===== config.mk =====
export PLATFORM = ihp-sg13g2
export DESIGN_NAME = pc_unit
export DESIGN_NICKNAME = d
export VERILOG_FILES = /design/src/rtl/pc_unit.sv
export SDC_FILE = /design/constraint.sdc
export NUM_CORES = 1
export LEC_CHECK = 0
export BUFFER_PORTS_ARGS = -buffer_cell sg13g2_buf_2
export CAP_MARGIN = 20
export CORE_MARGIN = 22
export CORE_UTILIZATION = 29
export DETAILED_ROUTE_END_ITERATION = 12
export RECOVER_POWER = 50
export SLEW_MARGIN = 0
export SYNTH_ARGS = -nofsm -noshare
export SYNTH_HDL_FRONTEND = slang
export SYNTH_SLANG_ARGS = --single-unit

===== constraint.sdc =====
create_clock -name clk -period 1.9 [get_ports clk]
set_input_delay 0.19 -clock clk [delete_from_list [all_inputs] [get_ports clk]]
set_output_delay 0.19 -clock clk [all_outputs]
set_load 0.01 [all_outputs]

===== src/rtl/pc_unit.sv =====
// Program-counter unit: registered fetch PC with prioritised next-PC selection
// (reset, trap, redirect, RAS return, stall, increment) and a circular return-address stack.
module pc_unit #(
  parameter int unsigned     XLEN      = 32,
  parameter logic [XLEN-1:0] RESET_VEC = '0,
  parameter logic [XLEN-1:0] TRAP_VEC  = XLEN'('h100),
  parameter int unsigned     INC       = 4,
  parameter int unsigned     RAS_DEPTH = 4
) (
  input  logic                        clk,
  input  logic                        rst,
  input  logic                        stall_i,
  input  logic                        trap_i,
  input  logic                        redirect_i,
  input  logic [XLEN-1:0]             redirect_pc_i,
  input  logic                        call_i,
  input  logic                        ret_i,
  output logic [XLEN-1:0]             pc_o,
  output logic [XLEN-1:0]             pc_inc_o,
  output logic [XLEN-1:0]             ras_top_o,
  output logic [$clog2(RAS_DEPTH):0]  ras_count_o,
  output logic                        misalign_o,
  output logic                        ras_underflow_o
);

  localparam int unsigned     PTR_W    = $clog2(RAS_DEPTH);
  localparam int unsigned     CNT_W    = PTR_W + 1;
  localparam logic [XLEN-1:0] LOW_MASK = XLEN'(INC - 1);
  localparam logic [CNT_W-1:0] FULL    = CNT_W'(RAS_DEPTH);

  logic [XLEN-1:0]  pc_q, pc_d;
  logic [PTR_W-1:0] top_q, top_d;
  logic [CNT_W-1:0] count_q, count_d;
  logic             misalign_q, misalign_d;
  logic             underflow_q, underflow_d;
  logic [XLEN-1:0]  ras_q [RAS_DEPTH];

  logic [XLEN-1:0]  pc_inc;
  logic [XLEN-1:0]  ras_top;
  logic [XLEN-1:0]  tgt;
  logic             load_tgt;
  logic             do_push;
  logic             do_pop;
  logic [PTR_W-1:0] push_idx;

  assign pc_inc  = pc_q + XLEN'(INC);
  assign ras_top = (count_q == '0) ? '0 : ras_q[top_q];

  // NOTE: every always_comb output gets a default first so no path leaves it unassigned (no latch).
  always_comb begin
    pc_d        = pc_q;
    top_d       = top_q;
    count_d     = count_q;
    misalign_d  = 1'b0;
    underflow_d = 1'b0;
    tgt         = '0;
    load_tgt    = 1'b0;
    do_push     = 1'b0;
    do_pop      = 1'b0;

    if (trap_i) begin
      pc_d = TRAP_VEC;
    end else if (redirect_i) begin
      tgt      = redirect_pc_i;
      load_tgt = 1'b1;
      do_push  = call_i;
    end else if (!stall_i) begin
      do_push = call_i;
      if (ret_i && count_q != '0) begin
        tgt      = ras_top;
        load_tgt = 1'b1;
        do_pop   = 1'b1;
      end else begin
        pc_d        = pc_inc;
        underflow_d = ret_i;
      end
    end

    if (load_tgt) begin
      pc_d       = tgt & ~LOW_MASK;
      misalign_d = |(tgt & LOW_MASK);
    end

    // Pop-then-push rewrites the current top in place; a lone push advances onto the oldest slot when full.
    push_idx = do_pop ? top_q : top_q + PTR_W'(1);
    if (do_push && !do_pop) begin
      top_d = top_q + PTR_W'(1);
      if (count_q != FULL) count_d = count_q + CNT_W'(1);
    end else if (do_pop && !do_push) begin
      top_d   = top_q - PTR_W'(1);
      count_d = count_q - CNT_W'(1);
    end
  end

  // NOTE: sequential state uses non-blocking assignments so all flops update together at the edge.
  always_ff @(posedge clk) begin
    if (rst) begin
      pc_q        <= RESET_VEC;
      top_q       <= '0;
      count_q     <= '0;
      misalign_q  <= 1'b0;
      underflow_q <= 1'b0;
    end else begin
      pc_q        <= pc_d;
      top_q       <= top_d;
      count_q     <= count_d;
      misalign_q  <= misalign_d;
      underflow_q <= underflow_d;
    end
  end

  // NOTE: stack storage is deliberately not reset; a zero count already hides stale entries.
  always_ff @(posedge clk) begin
    if (!rst && do_push) ras_q[push_idx] <= pc_inc;
  end

  assign pc_o            = pc_q;
  assign pc_inc_o        = pc_inc;
  assign ras_top_o       = ras_top;
  assign ras_count_o     = count_q;
  assign misalign_o      = misalign_q;
  assign ras_underflow_o = underflow_q;

endmodule


==> impl_metrics.json, run 1 <==
{
  "final_nets": 1336,
  "grt_max_degree": 17,
  "cp_slowest_cell": "dfrbpq_2",
  "slew_headroom_pct": 86.97,
  "clkTransAtPathRegs_ps": 30,
  "drive_gt1_share_pct": 17.36,
  "pin_count": 140,
  "n_fill_cell": 3289,
  "status": "finished, violations left",
  "wl_per_cell_um": 30.19,
  "route.vias.total": 7531,
  "drv_cap": 0,
  "worstPathCellList": "nand4_1 > buf_4 > nor4_2 > buf_8 > nand4_1 > nor3_2 > xnor2_1 > buf_2 > inv_4 > buf_8",
  "synthTopCellsByCount": "159 x dfrbpq_1, 150 x nand2_1, 145 x o21ai_1, 54 x inv_1, 45 x and2_1",
  "core_area_um2": 51710,
  "setup-violations-final": 1,
  "syn_avg_cell_area_um2": 17.59,
  "cts_root_buf": "buf_8",
  "synthTopCellsByArea": "dfrbpq_1 52%, o21ai_1 8.7%, mux4_1 7.6%",
  "initial_core_util_pct": 29.18,
  "numCtsBuffers": 49,
  "io_buffers": 133,
  "worstSetupPathType": "reg -> out",
  "ir_worst_vdd_uv": 6547,
  "taps": 0,
  "powerDensity_nw_per_um2": 467.4,
  "die_h_um": 272.1,
  "cts_hold_buffers": 0,
  "yosysUniqueCellTypes": 35,
  "slowest_delay_ps": 190,
  "tightestPinTransition_ps": 326.6,
  "die_w_um": 272.1,
  "r2r_slack_ps": 80,
  "cts_buffer_depth": 3,
  "dpl-instance-area_um2": 17610,
  "drv_fanout": 1,
  "arrival_ps": 1710,
  "drcViolationCount": 0,
  "hold_viol_final": 0,
  "vias_per_cell": 5.811,
  "area.sequential_um2": 7802,
  "dp_hpwl_um": 30430,
  "htreeDepth": 5,
  "drtPass1Iterations": 5,
  "synth_top_area_share_pct": 51.62,
  "crit_family": "simple AND/OR/NAND/NOR gates",
  "synthFlopType": "dfrbpq_1",
  "worst_slack_ps": -3.271,
  "grt_pass1_vias": 7659,
  "place_congestion": 0.5192,
  "antenna_found_initial": 0,
  "finalNonFillerCells": 1296,
  "ys_ff_latch": 159,
  "rsz0062_at_grt": "yes",
  "syn_area_um2": 15090,
  "fin_crit_sh_pct": 100.2,
  "violations": "fanout limit, setup timing",
  "diodes": 0,
  "areaGrowthSynthToFinish_pct": 30.94,
  "final_area_um2": 19760,
  "grt_pass1_wl_um": 56800,
  "crit_buf_inv": 5,
  "track_usage_pct": 6.879,
  "yosys_warnings": 1,
  "maxSlewViolCount": 0,
  "p_leak_uw": 2.101,
  "multiInputGateArea_um2": 6267,
  "path_max_fanout": 4,
  "cp-start-kind": "register",
  "required_ps": 1710,
  "synth.most_common_cell": "dfrbpq_1",
  "synth_seq_area_share_pct": 51.62,
  "ant_nets": 0,
  "first_iter_violations": 404,
  "cts_tree": "built",
  "overflow": 0,
  "clock-sinks": 159,
  "clock.fmax_mhz": 525.4,
  "die_area_um2": 74040,
  "dpl.cell_count": 1184,
  "timing.hold.ws_ps": 52.16,
  "min_period_ps": 1903,
  "rows": 60,
  "finalSetupTns_ps": -3.271,
  "min_path_type": "in -> reg",
  "clock_latency_ps": 370,
  "wl_um": 39130,
  "utilization_pct": 38.21,
  "skew_ps": 7.008,
  "netlist_instances": 858,
  "endpoint_kind": "output pin",
  "yosys.area.top_type": "dfrbpq_1"
}
==> what timing repair did <==
action,4_1_cts,5_1_grt
setup buffers,29,36
resized for setup,11,25
endpoints found under the hold margin,0,0
setup endpoints to repair,33,34
pin swaps,13,23
==> per-layer routing <==
| metal | routed length, um | track usage (%) | up-vias |
|---|---|---|---|
| Metal1 | - | - | 3855 |
| Metal2 | 19890 | 16.24 | 3518 |
| Metal3 | 18160 | 11.62 | 158 |
| Metal4 | 1077 | 0.1299 | 0 |
| Metal5 | 0 | 0 | - |
==> logic make-up after synthesis <==
group / Yosys count / synth area share (%)
AO/OA/AOI/OAI: 216 / 14.71
XOR/XNOR: 32 / 3.078
buffers and inverters: 133 / 6.914
flip-flops: 159 / 51.62
multiplexers: 32 / 7.816
other: 2 / 0.09620
AND/OR/NAND/NOR: 284 / 15.76
==> stage by stage <==
stage / setup WS [ps] / total power [uW]
CTS: 0.3562 / 9243
floorplan: 378.8 / 5350
finish: -3.271 / 9235
global route: -144.0 / 9501
detailed placement: -27.40 / 5585
global placement: -60.65 / 5573
==> area by class of cell <==
cell class                      instances  area share, %
Sequential cell                       159          39.49
Multi-Input combinational cell        564          31.72
Timing Repair Buffer                  304          13.55
Clock buffer                           49          7.613
Tie cell                              165          6.061
Inverter                               54          1.543
Clock inverter                          1        0.02755
==> worst register-to-register path, stage by stage (launching register included) <==
cell and delay, ps:
dfrbpq_2 190, nand4_1 130, buf_4 110, nor4_2 150
buf_8 120, buf_16 80, buf_16 70, nand3_1 100
xor2_1 170, buf_1 110, buf_1 60, buf_1 60
buf_1 60, buf_1 70, buf_1 70, nand2b_1 70
a21oi_1 70
==> layout by cell type, fill, tap and decap left out, types with 5 or more instances in the layout <==
cell	Yosys	layout
a21o_1	6	6
a21oi_1	18	18
a221oi_1	42	42
a22oi_1	5	5
and2_1	45	45
buf_1	37	152
buf_16	1	19
buf_2	36	140
buf_4	1	5
buf_8	4	37
dfrbpq_1	159	152
dfrbpq_2	0	7
inv_1	54	51
mux4_1	30	30
nand2_1	150	147
nand2b_1	14	14
nand3_1	14	14
nand4_1	13	13
nor2_1	18	18
nor3_1	5	5
nor4_1	7	6
o21ai_1	145	145
tiehi	1	159
tielo	1	6
xnor2_1	23	23
xor2_1	9	9
==> power breakdown <==
part           internal (uW)  switching (uW)  total (uW)
combinational            296             374         670
clock                   2500            1160        3660
sequential              4820            87.5        4910
==> final timing paths <==
path / start / to / depth (start not counted)
max: pc_o[5]$_SDFFE_PP0P_ / pc_inc_o[31] / 10
min: redirect_pc_i[6] / pc_o[6]$_SDFFE_PP0P_ / 3
max reg2reg: pc_o[5]$_SDFFE_PP0P_ / pc_o[21]$_SDFFE_PP0P_ / 16
min reg2reg: ras_q[1][6]$_DFFE_PP_ / ras_q[1][6]$_DFFE_PP_ / 2
==> state kept, by name (all words and copies together) (netlist names), named ones only <==
| name | flops |
|---|---|
| ras_q | 120 |
| ras_count_o | 3 |
| misalign_o | 1 |
| top_q | 2 |
| ras_underflow_o | 1 |
| pc_o | 30 |
No activity file was read; power rests on OpenSTA's default activity.
==> inputs of run 2 (changes only) <==
--- a/config.mk
+++ b/config.mk
@@ -10,6 +10,7 @@
 export CORE_MARGIN = 22
 export CORE_UTILIZATION = 29
 export DETAILED_ROUTE_END_ITERATION = 12
+export PLACE_DENSITY = 0.45
 export RECOVER_POWER = 50
 export SLEW_MARGIN = 0
 export SYNTH_ARGS = -nofsm -noshare
==> run 2 against run 1 <==
Compared with the run above: the run ends with fanout limit unresolved; clock skew is 2.4 ps lower; cell count down 0.69%; fmax is 0.93% higher; non-clock buffer count fell by 9; clock power barely moved; first-iteration DRC count fell by 34%; setup slack improved by 17 ps; via count shrank 3.8%; core utilization fell by 0.18 points; die area did not move; highest routed layer unchanged.
==> impl_metrics.json, run 2 (synthesis gave the netlist of run 1 again) <==
{
  "grt_pass1_vias": 7544,
  "largest_reg_flops": 120,
  "metal3_length_um": 17960,
  "r2r_slack_ps": 220,
  "drcViolationCount": 0,
  "die_h_um": 272.1,
  "hold_depth": 3,
  "arrival_ps": 1700,
  "final_area_um2": 19660,
  "clock-sinks": 159,
  "ant_nets": 0,
  "dpl-instance-area_um2": 17670,
  "vias_per_cell": 5.631,
  "io_buffers": 133,
  "power_frac_clock_pct": 39.5,
  "taps": 0,
  "worst_path_most_repeated_cell": "buf_8",
  "drv_fanout": 1,
  "die_area_um2": 74040,
  "timing.hold.ws_ps": 54.44,
  "cp-start-kind": "register",
  "track_usage_pct": 7.022,
  "wl_um": 39850,
  "switching_share_pct": 17.32,
  "worstSetupPathType": "reg -> out",
  "clock_latency_ps": 370,
  "cts_root_buf": "buf_8",
  "fin_crit_sh_pct": 99.25,
  "cp_slowest_cell": "dfrbpq_2",
  "wl_per_cell_um": 30.96,
  "pwr-share-seq_pct": 53.3,
  "layout_commonest_cell": "tiehi",
  "ir_worst_vdd_uv": 16480,
  "powerDensity_nw_per_um2": 468.3,
  "preCtsSetupSlack_ps": 93.07,
  "htreeDepth": 5,
  "numCtsBuffers": 49,
  "tightestPinTransition_ps": 331.9,
  "maxSlewViolCount": 0,
  "status": "finished, violations left",
  "route.vias.total": 7247,
  "worst_slack_ps": 14.18,
  "power.switching_uw": 1596,
  "min_path_type": "in -> reg",
  "endpoint_kind": "output pin",
  "rows": 60,
  "min_period_ps": 1886,
  "reg2reg_to": "pc_o[21]$_SDFFE_PP0P_",
  "clock.fmax_mhz": 530.3,
  "slew_headroom_pct": 86.76,
  "clkTransAtPathRegs_ps": 30,
  "dp_hpwl_um": 31650,
  "violations": "fanout limit",
  "setup-violations-final": 0,
  "power.share.combinational_pct": 7.2,
  "grt_max_degree": 17,
  "final_cell_mix": "159 x tiehi, 154 x buf_2, 150 x dfrbpq_1, 146 x nand2_1, 145 x o21ai_1",
  "path_max_fanout": 5,
  "die_w_um": 272.1,
  "drive_gt1_share_pct": 18.57,
  "utilization_pct": 38.03,
  "dr_wl_metal4_um": 1100,
  "rsz0062_at_grt": "yes",
  "internal-power_uw": 7612,
  "drtPass1Iterations": 4,
  "final_nets": 1327,
  "areaGrowthSynthToFinish_pct": 30.33,
  "cts_buffer_depth": 3,
  "pin_count": 140,
  "regMostFlops": "ras_q",
  "slowest_delay_ps": 190,
  "drv_cap": 0,
  "initial_core_util_pct": 29.18,
  "cts_tree": "built",
  "n_fill_cell": 3329,
  "worstHoldEndpoint": "misalign_o$_SDFF_PP0_",
  "finalSetupTns_ps": 0,
  "p_leak_uw": 2.097,
  "place_congestion": 0.5002,
  "antenna_found_initial": 0,
  "grt_pass1_wl_um": 57250,
  "hold_viol_final": 0,
  "skew_ps": 4.602,
  "reg2reg_from": "pc_o[10]$_SDFFE_PP0P_",
  "core_area_um2": 51710,
  "required_ps": 1710,
  "reg2reg_depth": 11,
  "worstPathCellList": "nand4_1 > nor4_2 > buf_4 > buf_1 > buf_8 > buf_8 > nand3_1 > xnor2_1 > inv_2 > buf_2",
  "hold_start": "redirect_pc_i[0]",
  "diodes": 0,
  "overflow": 0,
  "metal2Wirelength_um": 20790,
  "startpoint": "pc_o[10]$_SDFFE_PP0P_",
  "first_iter_violations": 266
}
[run 2: cell count changes in the layout (fill, tap and decap cells not counted), moves of 2 or more]
cell / delta
buf_2: +14
inv_1: +2
buf_1: -24
buf_8: +4
dfrbpq_2: +2
dfrbpq_1: -2
buf_16: -3
[run 2: through the flow]
| stage | total power [uW] | std cells |
|---|---|---|
| 3_3_place_gp | 5602 | 1191 |
| 5_1_grt | 9520 | 1287 |
| 3_5_place_dp | 5604 | 1191 |
| 2_1_floorplan | 5350 | 1021 |
| 6_report | 9210 | 1287 |
| 4_1_cts | 9280 | 1268 |
[run 2: worst max-delay path: cells and delay by family, from the launching register on]
family / cells / cell delay (ps)
buf+inv: 6 / 510
simple gates: 3 / 470
flops: 1 / 190
xor+xnor: 1 / 150
[run 2: area by class of cell]
class,instances,area (um2),area share [%]
Clock buffer,49,1504,7.649
Clock inverter,1,5.443,0.02768
Inverter,54,297.6,1.513
Multi-Input combinational cell,564,6267,31.87
Sequential cell,159,7806,39.69
Tie cell,165,1198,6.090
Timing Repair Buffer,295,2587,13.16
[run 2: power by group through the flow]
stage / clock network, uW / registers (uW) / logic [uW]
2_1_floorplan: 0 / 4920 / 434
3_3_place_gp: 0 / 4950 / 655
3_5_place_dp: 0 / 4950 / 656
4_1_cts: 3700 / 4910 / 668
5_1_grt: 3850 / 4920 / 743
6_report: 3640 / 4910 / 665
[run 2: worst max-delay path by stage]
stage,end,cells past startpoint
finish,pc_inc_o[18],10
global route,pc_inc_o[31],8
CTS,pc_inc_o[31],9
detailed placement,pc_inc_o[31],8
global placement,pc_inc_o[31],8
floorplan,pc_inc_o[31],9
[run 2: routing by layer]
metal	global-route usage (%)	part of all wire, %	vias to the layer above
Metal5	0	0	-
Metal1	-	-	3822
Metal4	0.1004	2.8	0
Metal3	11.68	45	107
Metal2	16.85	52	3318
[run 2: repair_timing]
action                     in CTS  in global routing
resized for setup              18                 15
setup buffers                  27                 19
pin swaps                      16                 21
hold buffers                    0                  0
setup endpoints to repair      30                 50
==> inputs of run 3 (changes only) <==
--- a/config.mk
+++ b/config.mk
@@ -7,6 +7,7 @@
 export LEC_CHECK = 0
 export BUFFER_PORTS_ARGS = -buffer_cell sg13g2_buf_2
 export CAP_MARGIN = 20
+export CORE_ASPECT_RATIO = 0.5
 export CORE_MARGIN = 22
 export CORE_UTILIZATION = 29
 export DETAILED_ROUTE_END_ITERATION = 12
==> constraint.sdc (replaced) <==
create_clock -name clk -period 1.8 [get_ports clk]
set_input_delay 0.18 -clock clk [delete_from_list [all_inputs] [get_ports clk]]
set_output_delay 0.18 -clock clk [all_outputs]
set_load 0.01 [all_outputs]
==> run 3 against run 2 <==
Compared with the run above: the run still ends with fanout limit unresolved; setup slack better by 23 ps; sequential power is 5.5% higher; cell count is 0.62% higher; count of clock-buffer cells in the layout stayed put; wire length down 5.1%; largest power group is now the clock network; non-clock buffer count up 8; critical path type unchanged; first-iteration DRC count rose by 14%; clock skew grew 1.9 ps; critical endpoint is now pc_inc_o[31]; global-route usage decreased by 0.46 points; register-to-register slack got worse by 40 ps; highest routed layer is now Metal5; largest cell class unchanged.
==> impl_metrics.json, run 3 (synthesis gave the netlist of run 1 again) <==
{
  "status": "finished, violations left",
  "violations": "fanout limit",
  "worstPathCellList": "nand4_1 > buf_2 > nor2_2 > nand4_1 > buf_2 > nor3_2 > xnor2_1 > inv_1 > buf_2",
  "track_usage_pct": 6.559,
  "cts_tree": "built",
  "ir_worst_vdd_uv": 11730,
  "endpoint_kind": "output pin",
  "maxSlewViolCount": 0,
  "path_max_fanout": 3,
  "dp_hpwl_um": 29890,
  "reg2reg_depth": 10,
  "taps": 0,
  "cts_buffer_depth": 3,
  "multiInputGateArea_um2": 6276,
  "largest_reg_flops": 120,
  "metal2Wirelength_um": 21920,
  "metal3_length_um": 15260,
  "final_area_um2": 20500,
  "die_w_um": 366.6,
  "top_layer": "Metal5",
  "clock-sinks": 159,
  "drcViolationCount": 0,
  "areaGrowthSynthToFinish_pct": 35.83,
  "slowest_delay_ps": 250,
  "drv_cap": 0,
  "hold_depth": 3,
  "final_nets": 1335,
  "initial_core_util_pct": 29.51,
  "dr_wl_metal4_um": 640,
  "cp_slowest_cell": "nand4_1",
  "tightestPinTransition_ps": 321.5,
  "required_ps": 1620,
  "route.vias.total": 7199,
  "reg2reg_to": "pc_o[24]$_SDFFE_PP0P_",
  "worstSetupPathType": "reg -> out",
  "regMostFlops": "ras_q",
  "utilization_pct": 40.08,
  "core_area_um2": 51130,
  "timing.hold.ws_ps": 89.70,
  "rows": 42,
  "layout_commonest_cell": "tiehi",
  "vias_per_cell": 5.559,
  "drive_gt1_share_pct": 18.61,
  "final_cell_mix": "159 x tiehi, 157 x buf_2, 154 x dfrbpq_1, 147 x nand2_1, 145 x o21ai_1",
  "clock.fmax_mhz": 567.2,
  "worstHoldEndpoint": "misalign_o$_SDFF_PP0_",
  "place_congestion": 0.4667,
  "drtPass1Iterations": 5,
  "cp-start-kind": "register",
  "finalSetupTns_ps": 0,
  "powerDensity_nw_per_um2": 549.3,
  "r2r_slack_ps": 180,
  "first_iter_violations": 302,
  "n_fill_cell": 3191,
  "diodes": 0,
  "min_path_type": "in -> reg",
  "htreeDepth": 5,
  "hold_viol_final": 0,
  "area.sequential_um2": 7798,
  "min_period_ps": 1763,
  "ant_nets": 0,
  "overflow": 0,
  "power_uw": 11260,
  "clkTransAtPathRegs_ps": 20,
  "grt_pass1_wl_um": 56120,
  "antenna_found_initial": 0,
  "skew_ps": 6.525,
  "grt_max_degree": 17,
  "grt_pass1_vias": 7351,
  "wl_um": 37830,
  "slew_headroom_pct": 87.18,
  "fin_crit_sh_pct": 97.94,
  "rsz0062_at_grt": "yes",
  "clock_latency_ps": 290,
  "numCtsBuffers": 49,
  "hold_start": "redirect_pc_i[0]",
  "io_buffers": 133,
  "setup-violations-final": 0,
  "die_area_um2": 75260,
  "die_h_um": 205.3,
  "pin_count": 140,
  "drv_fanout": 1,
  "arrival_ps": 1580,
  "reg2reg_from": "pc_o[15]$_SDFFE_PP0P_",
  "cts_root_buf": "buf_16",
  "dpl-instance-area_um2": 17770,
  "wl_per_cell_um": 29.21,
  "p_leak_uw": 2.041,
  "worst_path_most_repeated_cell": "buf_2"
}
## run 3: area by class of cell
class                      count  area share [%]
inverter                      54           1.434
tie                          165           5.843
clock inverter                 1         0.02656
timing repair buffer         303           13.18
sequential                   159           38.05
clock buffer                  49           10.84
multi-input combinational    564           30.62
## run 3: worst max path at each step
stage | startpoint | to | slack, ps | cells past startpoint
floorplan | pc_o[3]$_SDFFE_PP0P_ | pc_inc_o[31] | 290 | 9
global placement | pc_o[13]$_SDFFE_PP0P_ | ras_q[3][30]$_DFFE_PP_ | 10 | 7
detailed placement | pc_o[13]$_SDFFE_PP0P_ | pc_inc_o[26] | 50 | 7
finish | pc_o[15]$_SDFFE_PP0P_ | pc_inc_o[31] | 40 | 9
global route | pc_o[15]$_SDFFE_PP0P_ | pc_inc_o[31] | -160 | 9
CTS | pc_o[13]$_SDFFE_PP0P_ | pc_inc_o[26] | -50 | 7
## run 3: power breakdown
part	internal [uW]	total, uW	switching, uW
Sequential	5100	5180	85.5
Clock	3940	5370	1430
Combinational	315	703	387
Total	9350	11300	1900
## run 3: per-layer routing
metal,track usage [%],up-vias
Metal4,0,2
Metal5,0,-
Metal3,10.04,96
Metal2,16.93,3257
Metal1,-,3844
## run 3: timing repair
action,4_1_cts,5_1_grt
hold endpoints to repair,0,0
setup buffers,23,31
setup endpoints to repair,20,117
pin swaps,14,19
gates resized for setup,9,18
hold buffers,0,0
## run 3: worst max-delay path: cells and delay by family (launching register included)
kind	cells	cell delay (ps)
flip-flops	1	190
XOR/XNOR	1	140
buffers and inverters	4	440
AND/OR/NAND/NOR	4	530
## run 3: through the flow
| stage | std cells | worst slack, ps |
|---|---|---|
| 6_report | 1295 | 37.10 |
| 5_1_grt | 1295 | -158.8 |
| 4_1_cts | 1268 | -48.98 |
| 3_5_place_dp | 1195 | 49.58 |
| 3_3_place_gp | 1195 | 11.15 |
| 2_1_floorplan | 1021 | 288.8 |
